File: config.mk
export PLATFORM = asap7
export DESIGN_NAME = vec_store_unit_flat
export DESIGN_NICKNAME = d
export VERILOG_FILES = /design/src/rtl/vec_pkg.sv /design/src/rtl/vec_store_unit_if.sv /design/src/rtl/vec_store_unit.sv /design/src/flat_wrapper.sv
export SDC_FILE = /design/constraint.sdc
export NUM_CORES = 2
export LEC_CHECK = 0
export ABC_AREA = 1
export BUFFER_PORTS_ARGS = -buffer_cell BUFx3_ASAP7_75t_R
export CAP_MARGIN = 20
export CORE_MARGIN = 1
export CORE_UTILIZATION = 40
export CORNER = TC
export DETAILED_ROUTE_END_ITERATION = 8
export HOLD_SLACK_MARGIN = 15.0
export PLACE_DENSITY = 0.62
export SLEW_MARGIN = 0
export SYNTH_ARGS = -nofsm -noshare
export SYNTH_HDL_FRONTEND = slang
export SYNTH_SLANG_ARGS = --single-unit
File: constraint.sdc
# times in ps, capacitances in fF
create_clock -name clk -period 729 [get_ports clk]
set_input_delay 0 -clock clk [delete_from_list [all_inputs] [get_ports clk]]
set_output_delay 0 -clock clk [all_outputs]
set_load 1 [all_outputs]
File: src/rtl/vec_pkg.sv
// Shared definitions for the vector memory-access stage (load and store paths).
// Geometry defaults, memory opcodes and the store-unit state type.
package vec_pkg;

    localparam int LANES  = 8;
    localparam int BEATS  = 4;
    localparam int DATA_W = 32;
    localparam int ADDR_W = 8;
    localparam int TAG_W  = 4;

    localparam logic [6:0] OP_VLOAD  = 7'b0000111;
    localparam logic [6:0] OP_VSTORE = 7'b0100111;

    typedef enum logic [1:0] {
        IDLE  = 2'd0,
        WRITE = 2'd1,
        DONE  = 2'd2
    } vst_state_t;

endpackage

File: src/rtl/vec_store_unit_if.sv
// Request, data-memory write port and completion signals of the vector store unit.
// The slave modport is the unit; master is the issue side together with the memory.
interface vec_store_unit_if #(
    parameter int LANES  = vec_pkg::LANES,
    parameter int BEATS  = vec_pkg::BEATS,
    parameter int DATA_W = vec_pkg::DATA_W,
    parameter int ADDR_W = vec_pkg::ADDR_W,
    parameter int TAG_W  = vec_pkg::TAG_W
);
    logic                            st_valid;
    logic                            st_ready;
    logic [TAG_W-1:0]                st_tag;
    logic [BEATS*ADDR_W-1:0]         st_addr;
    logic [BEATS*LANES*DATA_W-1:0]   st_data;
    logic [BEATS*LANES-1:0]          st_mask;

    logic                            mem_wr_valid;
    logic                            mem_wr_ready;
    logic [ADDR_W-1:0]               mem_wr_addr;
    logic [LANES*DATA_W-1:0]         mem_wr_data;
    logic [LANES-1:0]                mem_wr_be;

    logic                            done_valid;
    logic [TAG_W-1:0]                done_tag;
    logic                            busy;

    modport master (
        output st_valid, st_tag, st_addr, st_data, st_mask, mem_wr_ready,
        input  st_ready, mem_wr_valid, mem_wr_addr, mem_wr_data, mem_wr_be,
        input  done_valid, done_tag, busy
    );

    modport slave (
        input  st_valid, st_tag, st_addr, st_data, st_mask, mem_wr_ready,
        output st_ready, mem_wr_valid, mem_wr_addr, mem_wr_data, mem_wr_be,
        output done_valid, done_tag, busy
    );
endinterface

File: src/rtl/vec_store_unit.sv
// Vector store unit: captures one store, writes it as BEATS row beats of LANES
// elements each (same element order as the load path), then pulses completion.
//
//   state | meaning
//   IDLE  | ready for a new store request
//   WRITE | issuing beats; beats with an all-zero mask slice are skipped
//   DONE  | one-cycle completion pulse with the captured tag
module vec_store_unit
    import vec_pkg::*;
#(
    parameter int LANES  = vec_pkg::LANES,
    parameter int BEATS  = vec_pkg::BEATS,
    parameter int DATA_W = vec_pkg::DATA_W,
    parameter int ADDR_W = vec_pkg::ADDR_W,
    parameter int TAG_W  = vec_pkg::TAG_W
) (
    input  logic             clk,
    input  logic             rst_n,
    vec_store_unit_if.slave  bus
);

    localparam int BW = (BEATS > 1) ? $clog2(BEATS) : 1;
    localparam logic [BW-1:0] LAST_BEAT = BW'(BEATS - 1);

    vst_state_t                      r_state;
    logic [BW-1:0]                   r_beat;
    logic [TAG_W-1:0]                r_tag;
    logic [BEATS*ADDR_W-1:0]         r_addr;
    logic [BEATS*LANES*DATA_W-1:0]   r_data;
    logic [BEATS*LANES-1:0]          r_mask;

    logic                            r_wr_valid;
    logic [ADDR_W-1:0]               r_wr_addr;
    logic [LANES*DATA_W-1:0]         r_wr_data;
    logic [LANES-1:0]                r_wr_be;
    logic                            r_done_valid;
    logic [TAG_W-1:0]                r_done_tag;

    vst_state_t                      w_state_nxt;
    logic [BW-1:0]                   w_beat_nxt;
    logic                            w_capture;
    logic                            w_load;
    logic                            w_finish;
    logic [BW-1:0]                   w_load_beat;

    logic [BEATS*ADDR_W-1:0]         w_src_addr;
    logic [BEATS*LANES*DATA_W-1:0]   w_src_data;
    logic [BEATS*LANES-1:0]          w_src_mask;
    logic [ADDR_W-1:0]               w_beat_addr;
    logic [LANES*DATA_W-1:0]         w_beat_data;
    logic [LANES-1:0]                w_beat_mask;

    logic                            w_wr_valid_nxt;
    logic [ADDR_W-1:0]               w_wr_addr_nxt;
    logic [LANES*DATA_W-1:0]         w_wr_data_nxt;
    logic [LANES-1:0]                w_wr_be_nxt;
    logic                            w_done_valid_nxt;
    logic [TAG_W-1:0]                w_done_tag_nxt;

    // A held beat (valid high) only moves on ready; a skipped beat moves after one cycle.
    always_comb begin
        w_state_nxt = r_state;
        w_beat_nxt  = r_beat;
        w_capture   = 1'b0;
        w_load      = 1'b0;
        w_finish    = 1'b0;
        w_load_beat = r_beat;
        case (r_state)
            IDLE: begin
                if (bus.st_valid) begin
                    w_capture   = 1'b1;
                    w_load      = 1'b1;
                    w_load_beat = '0;
                    w_beat_nxt  = '0;
                    w_state_nxt = WRITE;
                end
            end
            WRITE: begin
                if (!r_wr_valid || bus.mem_wr_ready) begin
                    if (r_beat == LAST_BEAT) begin
                        w_finish    = 1'b1;
                        w_state_nxt = DONE;
                    end else begin
                        w_load      = 1'b1;
                        w_load_beat = r_beat + 1'b1;
                        w_beat_nxt  = r_beat + 1'b1;
                    end
                end
            end
            DONE: begin
                w_state_nxt = IDLE;
            end
            default: begin
                w_state_nxt = IDLE;
            end
        endcase
    end

    // The first beat is built straight from the request so it is valid in cycle 1.
    assign w_src_addr = w_capture ? bus.st_addr : r_addr;
    assign w_src_data = w_capture ? bus.st_data : r_data;
    assign w_src_mask = w_capture ? bus.st_mask : r_mask;

    assign w_beat_addr = w_src_addr[int'(w_load_beat)*ADDR_W +: ADDR_W];
    assign w_beat_data = w_src_data[int'(w_load_beat)*LANES*DATA_W +: LANES*DATA_W];
    assign w_beat_mask = w_src_mask[int'(w_load_beat)*LANES +: LANES];

    always_comb begin
        w_wr_valid_nxt   = r_wr_valid;
        w_wr_addr_nxt    = r_wr_addr;
        w_wr_data_nxt    = r_wr_data;
        w_wr_be_nxt      = r_wr_be;
        w_done_valid_nxt = 1'b0;
        w_done_tag_nxt   = r_done_tag;
        if (w_load) begin
            w_wr_valid_nxt = |w_beat_mask;
            w_wr_addr_nxt  = w_beat_addr;
            w_wr_data_nxt  = w_beat_data;
            w_wr_be_nxt    = w_beat_mask;
        end else if (w_finish) begin
            w_wr_valid_nxt   = 1'b0;
            w_wr_be_nxt      = '0;
            w_done_valid_nxt = 1'b1;
            w_done_tag_nxt   = r_tag;
        end
    end

    always_ff @(posedge clk or negedge rst_n) begin
        if (!rst_n) begin
            r_state      <= IDLE;
            r_beat       <= '0;
            r_tag        <= '0;
            r_addr       <= '0;
            r_data       <= '0;
            r_mask       <= '0;
            r_wr_valid   <= 1'b0;
            r_wr_addr    <= '0;
            r_wr_data    <= '0;
            r_wr_be      <= '0;
            r_done_valid <= 1'b0;
            r_done_tag   <= '0;
        end else begin
            r_state      <= w_state_nxt;
            r_beat       <= w_beat_nxt;
            r_wr_valid   <= w_wr_valid_nxt;
            r_wr_addr    <= w_wr_addr_nxt;
            r_wr_data    <= w_wr_data_nxt;
            r_wr_be      <= w_wr_be_nxt;
            r_done_valid <= w_done_valid_nxt;
            r_done_tag   <= w_done_tag_nxt;
            if (w_capture) begin
                r_tag  <= bus.st_tag;
                r_addr <= bus.st_addr;
                r_data <= bus.st_data;
                r_mask <= bus.st_mask;
            end
        end
    end

    assign bus.st_ready     = (r_state == IDLE);
    assign bus.busy         = (r_state != IDLE);
    assign bus.mem_wr_valid = r_wr_valid;
    assign bus.mem_wr_addr  = r_wr_addr;
    assign bus.mem_wr_data  = r_wr_data;
    assign bus.mem_wr_be    = r_wr_be;
    assign bus.done_valid   = r_done_valid;
    assign bus.done_tag     = r_done_tag;

endmodule
File: src/flat_wrapper.sv
// flat-port wrapper written by rule: the top's interface ports become plain ports
module vec_store_unit_flat import vec_pkg::*;
#(
    parameter int LANES  = vec_pkg::LANES,
    parameter int BEATS  = vec_pkg::BEATS,
    parameter int DATA_W = vec_pkg::DATA_W,
    parameter int ADDR_W = vec_pkg::ADDR_W,
    parameter int TAG_W  = vec_pkg::TAG_W
)
  (clk, rst_n, bus_st_valid, bus_st_tag, bus_st_addr, bus_st_data, bus_st_mask, bus_mem_wr_ready, bus_st_ready, bus_mem_wr_valid, bus_mem_wr_addr, bus_mem_wr_data, bus_mem_wr_be, bus_done_valid, bus_done_tag, bus_busy);
  vec_store_unit_if #(.LANES(LANES), .BEATS(BEATS), .DATA_W(DATA_W), .ADDR_W(ADDR_W), .TAG_W(TAG_W)) bus_i ();
  input  logic clk;
  input  logic rst_n;
  input wire logic [$bits(bus_i.st_valid)-1:0] bus_st_valid;
  input wire logic [$bits(bus_i.st_tag)-1:0] bus_st_tag;
  input wire logic [$bits(bus_i.st_addr)-1:0] bus_st_addr;
  input wire logic [$bits(bus_i.st_data)-1:0] bus_st_data;
  input wire logic [$bits(bus_i.st_mask)-1:0] bus_st_mask;
  input wire logic [$bits(bus_i.mem_wr_ready)-1:0] bus_mem_wr_ready;
  output wire logic [$bits(bus_i.st_ready)-1:0] bus_st_ready;
  output wire logic [$bits(bus_i.mem_wr_valid)-1:0] bus_mem_wr_valid;
  output wire logic [$bits(bus_i.mem_wr_addr)-1:0] bus_mem_wr_addr;
  output wire logic [$bits(bus_i.mem_wr_data)-1:0] bus_mem_wr_data;
  output wire logic [$bits(bus_i.mem_wr_be)-1:0] bus_mem_wr_be;
  output wire logic [$bits(bus_i.done_valid)-1:0] bus_done_valid;
  output wire logic [$bits(bus_i.done_tag)-1:0] bus_done_tag;
  output wire logic [$bits(bus_i.busy)-1:0] bus_busy;
  assign bus_i.st_valid = bus_st_valid;
  assign bus_i.st_tag = bus_st_tag;
  assign bus_i.st_addr = bus_st_addr;
  assign bus_i.st_data = bus_st_data;
  assign bus_i.st_mask = bus_st_mask;
  assign bus_i.mem_wr_ready = bus_mem_wr_ready;
  assign bus_st_ready = bus_i.st_ready;
  assign bus_mem_wr_valid = bus_i.mem_wr_valid;
  assign bus_mem_wr_addr = bus_i.mem_wr_addr;
  assign bus_mem_wr_data = bus_i.mem_wr_data;
  assign bus_mem_wr_be = bus_i.mem_wr_be;
  assign bus_done_valid = bus_i.done_valid;
  assign bus_done_tag = bus_i.done_tag;
  assign bus_busy = bus_i.busy;
  vec_store_unit #(.LANES(LANES), .BEATS(BEATS), .DATA_W(DATA_W), .ADDR_W(ADDR_W), .TAG_W(TAG_W)) u_core (.clk(clk), .rst_n(rst_n), .bus(bus_i));
endmodule
# Word level (Yosys, flattened, before mapping)
# Index checks and enable logic that the tools add are counted.
# W data, S select, Z words.
[word_totals] reg_bits=1374
[classes] reduce_logical=8 shift=3 n_mux=25 n_addsub=1 n_eq_ne=5 bitwise=1
[ops] cell="$mux W1024" count=1
[ops] cell="$shiftx A1024 B11 Y256" count=1
[ops] cell="$mux W32" count=2
[ops] cell="$shiftx A32 B6 Y8" count=2
[ops] cell="$mux W8" count=2
[ops] cell="$mux W2" count=6
[ops] cell="$mux W1" count=11
[ops] cell="$pmux W2 S2" count=2
[ops] cell="$reduce_or A8 Y1" count=1
[ops] cell="$ne A2 B1 Y1 const B" count=2
[ops] cell="$reduce_bool A2 Y1" count=2
[ops] cell="$reduce_and A3 Y1" count=1
[ops] cell="$add A2 B1 Y2 const B" count=1
[ops] cell="$eq A2 B1 Y1 const B" count=1
[ops] cell="$eq A2 B2 Y1 const B" count=1
[ops] cell="$logic_not A2 Y1" count=1
[ops] cell="$ne A2 B2 Y1 const B" count=1
[ops] cell="$pmux W1 S2" count=1
[ops] cell="$reduce_and A2 Y1" count=1
[ops] cell="$logic_not A1 Y1" count=1
[ops] cell="$logic_or A1 B1 Y1" count=1
[ops] cell="$not A1 Y1" count=1

# Longest topological paths before layout
[depth] word_depth=7 mapped_depth=13 mapped_depth_nobuf=12

# Least setup slack after synthesis
# No wires, ideal clock.
[synth_timing] path_type="register to register" start="register u_core.r_state[1]" end="register u_core.r_wr_valid, in the netlist u_core.bus.mem_wr_valid" required_ps=700.7 arrival_time_ps=331.0 period_less_slack_ps=359.3 path_buffers=2 setup_slack_ps=369.7 stages_incl_launch_ff=14 path_cell_list="DFFASRHQNx1 NAND2x2 NOR2x2 INVx2 BUFx3 BUFx3 OAI21x1 OAI21x1 NOR2x1 NOR2x1 NOR2x1 NAND2x1 NOR2x1 OAI21x1"
[synth_between] elab_chain_cells=6 word_cells_on_any_way=11 cone_classes="eq/ne: 1; shift: 1; mux: 6; reduce/logical: 3"
[synth_rtl] item="from (decl)" line_no="vec_store_unit.sv:25" text="vst_state_t r_state;"
[synth_rtl] item="from (signal assigned)" line_no="vec_store_unit.sv:143" text="r_state <= w_state_nxt;"
[synth_rtl] item="$logic_not A2 Y1" line_no="vec_store_unit.sv:68" text="case (r_state)"
[synth_rtl] item="$mux W1" line_no="vec_store_unit.sv:68"
[synth_rtl] item="$mux W32" line_no="vec_store_unit.sv:102" text="assign w_src_mask = w_capture ? bus.st_mask : r_mask;"
[synth_rtl] item="$shiftx A32 B6 Y8" line_no="vec_store_unit.sv:106" text="assign w_beat_mask = w_src_mask[int'(w_load_beat)*LANES +: LANES];"
[synth_rtl] item="$reduce_or A8 Y1" line_no="vec_store_unit.sv:116" text="w_wr_valid_nxt = |w_beat_mask;"
[synth_rtl] item="$mux W1" line_no="vec_store_unit.sv:115" text="if (w_load) begin"
[synth_rtl] item="to (signal assigned)" line_no="vec_store_unit.sv:145" text="r_wr_valid <= w_wr_valid_nxt;"
[synth_rtl] item="to (decl)" line_no="vec_store_unit.sv:32" text="logic r_wr_valid;"
# Parallel ways exist; a longest one is shown, timed or not.
# A chain may end at the register's enable or synchronous reset.

# Worst setup path in the final report
[layout_timing] start="register u_core.r_state[1]" end="register u_core.r_wr_data[195], in the netlist u_core.bus.mem_wr_data[195]"
[layout_between] elab_chain_cells=4 word_cells_on_any_way=7 cone_classes="eq/ne: 1; shift: 1; mux: 4; reduce/logical: 1"
[layout_rtl] item="$logic_not A2 Y1" line_no="vec_store_unit.sv:68"
[layout_rtl] item="$mux W1" line_no="vec_store_unit.sv:68"
[layout_rtl] item="$mux W1024" line_no="vec_store_unit.sv:101" text="assign w_src_data = w_capture ? bus.st_data : r_data;"
[layout_rtl] item="$shiftx A1024 B11 Y256" line_no="vec_store_unit.sv:105" text="assign w_beat_data = w_src_data[int'(w_load_beat)*LANES*DATA_W +: LANES*DATA_W];"
[layout_rtl] item="to (signal assigned)" line_no="vec_store_unit.sv:147" text="r_wr_data <= w_wr_data_nxt;"
[layout_rtl] item="to (decl)" line_no="vec_store_unit.sv:34" text="logic [LANES*DATA_W-1:0] r_wr_data;"
# Parallel ways exist; a longest one is shown, timed or not.

==> results_dict.tcl <==
set metrics [dict create \
    ys_seq_elements 1374 \
    gp_congestion 0.590 \
    syn_area_um2 998 \
    relSlewSlack -0.280 \
    design.core.area_um2 2480 \
    regArea_um2 521 \
    die_h_um 52.0 \
    drt_wl_total_um 35200 \
    cp-endpoint "u_core.bus.mem_wr_data[195]" \
    antennaDiodeCount 0 \
    fin_crit_ps 631 \
    numCtsBuffers 79 \
    slowest_delay_ps 80 \
    fillers 11900 \
    seq_area_frac_synth 0.522 \
    hold_class "primary input to register" \
    power_leakage_nw 1100 \
    worst_slew_pin_slew_ps 409 \
    dpl_cell_area_um2 1160 \
    layout_commonest_cell "BUFx2" \
    nets 15100 \
    routed_via_density 6.75 \
    post_drt_wl_per_cell_um 2.42 \
    whs_ps -34.0 \
    worst-path-max-fanout 103 \
    holdCritStartpoint "bus_st_data[594]" \
    h-tree-depth 3 \
    crit_start "u_core.r_state[1]" \
    power.density_nw_per_um2 10800 \
    layout_common_cells "BUFx2, AO21x1, BUFx3" \
    fin_area_um2 1540 \
    worstPathArrival_ps 706 \
    rr_startpoint "u_core.r_state[1]" \
    portBuffers 1375 \
    cts_tree "built" \
    die_area_um2 2700 \
    synth.distinct_cells 25 \
    drc 0 \
    p_sw_mw 6.33 \
    die_w_um 52.0 \
    grt_pass1_vias 77100 \
    rows 184 \
    failed_checks "hold timing, slew limit" \
    totalNegativeSetupSlack_ps 0 \
    yosys_warnings 1 \
    area_growth_pct 53.9 \
    clk_latency_ps 105 \
    drtIter0Drc 2310 \
    overflow 0 \
    cap_violations 0 \
    path_class "register to register" \
    sw_frac_of_total 0.382 \
    rsz0062_at_grt "false" \
    cp_slowest_cell "OA21x2" \
    cts_hold_buf 2016 \
    track_usage 0.141 \
    ant_nets 0 \
    multi_input_area_um2 376 \
    rr_endpoint "u_core.bus.mem_wr_data[195]" \
    cp-end-kind "register" \
    r2r_setup_slack_ps 98 \
    fin_skew_ps 12.7 \
    dp_hpwl_um 22100 \
    ctsRootBufferMaster "BUFx16f" \
    reg2regPathDepth 9 \
    setup_viol 0 \
    clock_path_buffers 3 \
    path_cells "NAND2x2 > NOR2x2 > INVx8 > BUFx6f > BUFx6f > OA21x2 > AO21x1 > OA21x2 > AOI22x1" \
    dr.pass1.iters 4 \
    postCtsSetupRepairBufs 0 \
    status "complete, but fails checks" \
    grt_first_pass_wirelength_um 47400 \
    clockPowerShare 0.127 \
    grt_max_degree 172 \
    max_freq_mhz 1590 \
    seqPwrFrac 0.267 \
    p_int_mw 10.3 \
    synth_cells 7159 \
    pin_count 1376 \
    slew_violations 189 \
    start_util 0.403 \
    clk_pin_slew_ps 22 \
    dr_total_vias 98000 \
    hold_viol_final 557 \
    postSynthAreaPerCell_um2 0.139 \
    drive_above_1_share 0.489 \
    cp.required_ps 804 \
    cts.sinks 1374 \
    ir_drop_uv 5030 \
    combinationalPowerShare 0.606 \
    min_period_over_period 0.865 \
    worstSetupStartpointType "register" \
]
## Yosys cell counts, drive strengths merged
master	n	area share
OA22	1	0.00015
AOI21	1	0.00012
DFFASRHQN	1374	0.52
AND2	19	0.0017
NAND2	10	0.00093
AOI22	258	0.038
NOR2	840	0.074
OA21	787	0.080
TIEHI	1	0.000044
AND3	2	0.00018
BUF	542	0.041
INV	1369	0.060
OAI22	3	0.00044
AO32	8	0.00093
OAI21	352	0.041
AO21	1592	0.14
## power by group through the flow
stage	sequential, mW	combinational [mW]	clock (mW)
after floorplan	4.38	6.64	0
after global placement	4.45	7.88	0
after detailed placement	4.46	7.93	0
after CTS	4.41	8.76	2.11
after global routing	4.46	10.5	2.17
final	4.42	10.1	2.11
## metal layers
metal  track usage  up-vias  wire (µm)
M5          0.0393       10       1550
M3           0.278     8401      17300
M7               0        -          0
M2           0.327    53200      11300
M1               -    35200          -
M6        0.000364        0         20
M4          0.0507     1106       5090
## final cells by class
type                            instances  area share
Tie cell                             1374      0.0391
Clock buffer                          114      0.0261
Multi-Input combinational cell       3873       0.245
Sequential cell                      1374       0.339
Inverter                             1369      0.0392
Clock inverter                         26     0.00276
Timing Repair Buffer                 5923       0.300
Tap cell                              461     0.00875
## critical path: cells and delay by family, from the launching register on
| kind | cells | cell delay (ps) |
|---|---|---|
| compound gates | 4 | 145 |
| buf+inv | 3 | 144 |
| flops | 1 | 78 |
| simple gates | 2 | 71 |
## worst min-delay path by stage
stage	end	slack, ps	cells after the start
final	u_core.r_data[594]	-34	5
after global routing	u_core.r_data[82]	-44	5
after global placement	u_core.r_data[609]	7	1
after CTS	u_core.r_data[832]	-92	4
after floorplan	u_core.bus.done_tag[0]	-21	0
after detailed placement	u_core.r_data[609]	2	1
## stage by stage
stage / setup slack (ps) / hold WS [ps] / power (mW) / cells / util
final: 98.4 / -34.0 / 16.6 / 14500 / 0.620
after global routing: 77.8 / -44.3 / 17.1 / 14500 / 0.620
after CTS: 70.6 / -91.8 / 15.3 / 12100 / 0.547
after detailed placement: 75.2 / 2.33 / 12.4 / 9926 / 0.470
after global placement: 58.8 / 6.84 / 12.3 / 9926 / 0.470
after floorplan: 370 / -21.2 / 11.0 / 8532 / -
## sequential cells by signal, indices dropped and copies added (netlist names)
register,flops
u_core.r_tag,4
u_core.bus.done_tag,4
u_core.bus.mem_wr_data,256
u_core.bus.mem_wr_be,8
u_core.bus.done_valid,1
u_core.r_addr,32
u_core.r_mask,32
u_core.r_state,2
u_core.r_beat,2
u_core.r_data,1024
u_core.bus.mem_wr_valid,1
u_core.bus.mem_wr_addr,8
## cells by family (layout without fill, tap and decap cells)
kind of cell    after synthesis  in the layout  synth area share
compound gates             3002           3002             0.300
buf+inv                    1911           7432             0.101
flops                      1374           1374             0.522
simple gates                871            871            0.0765
other cells                   1           1374         0.0000438
Power figures use the tool's default switching activity.
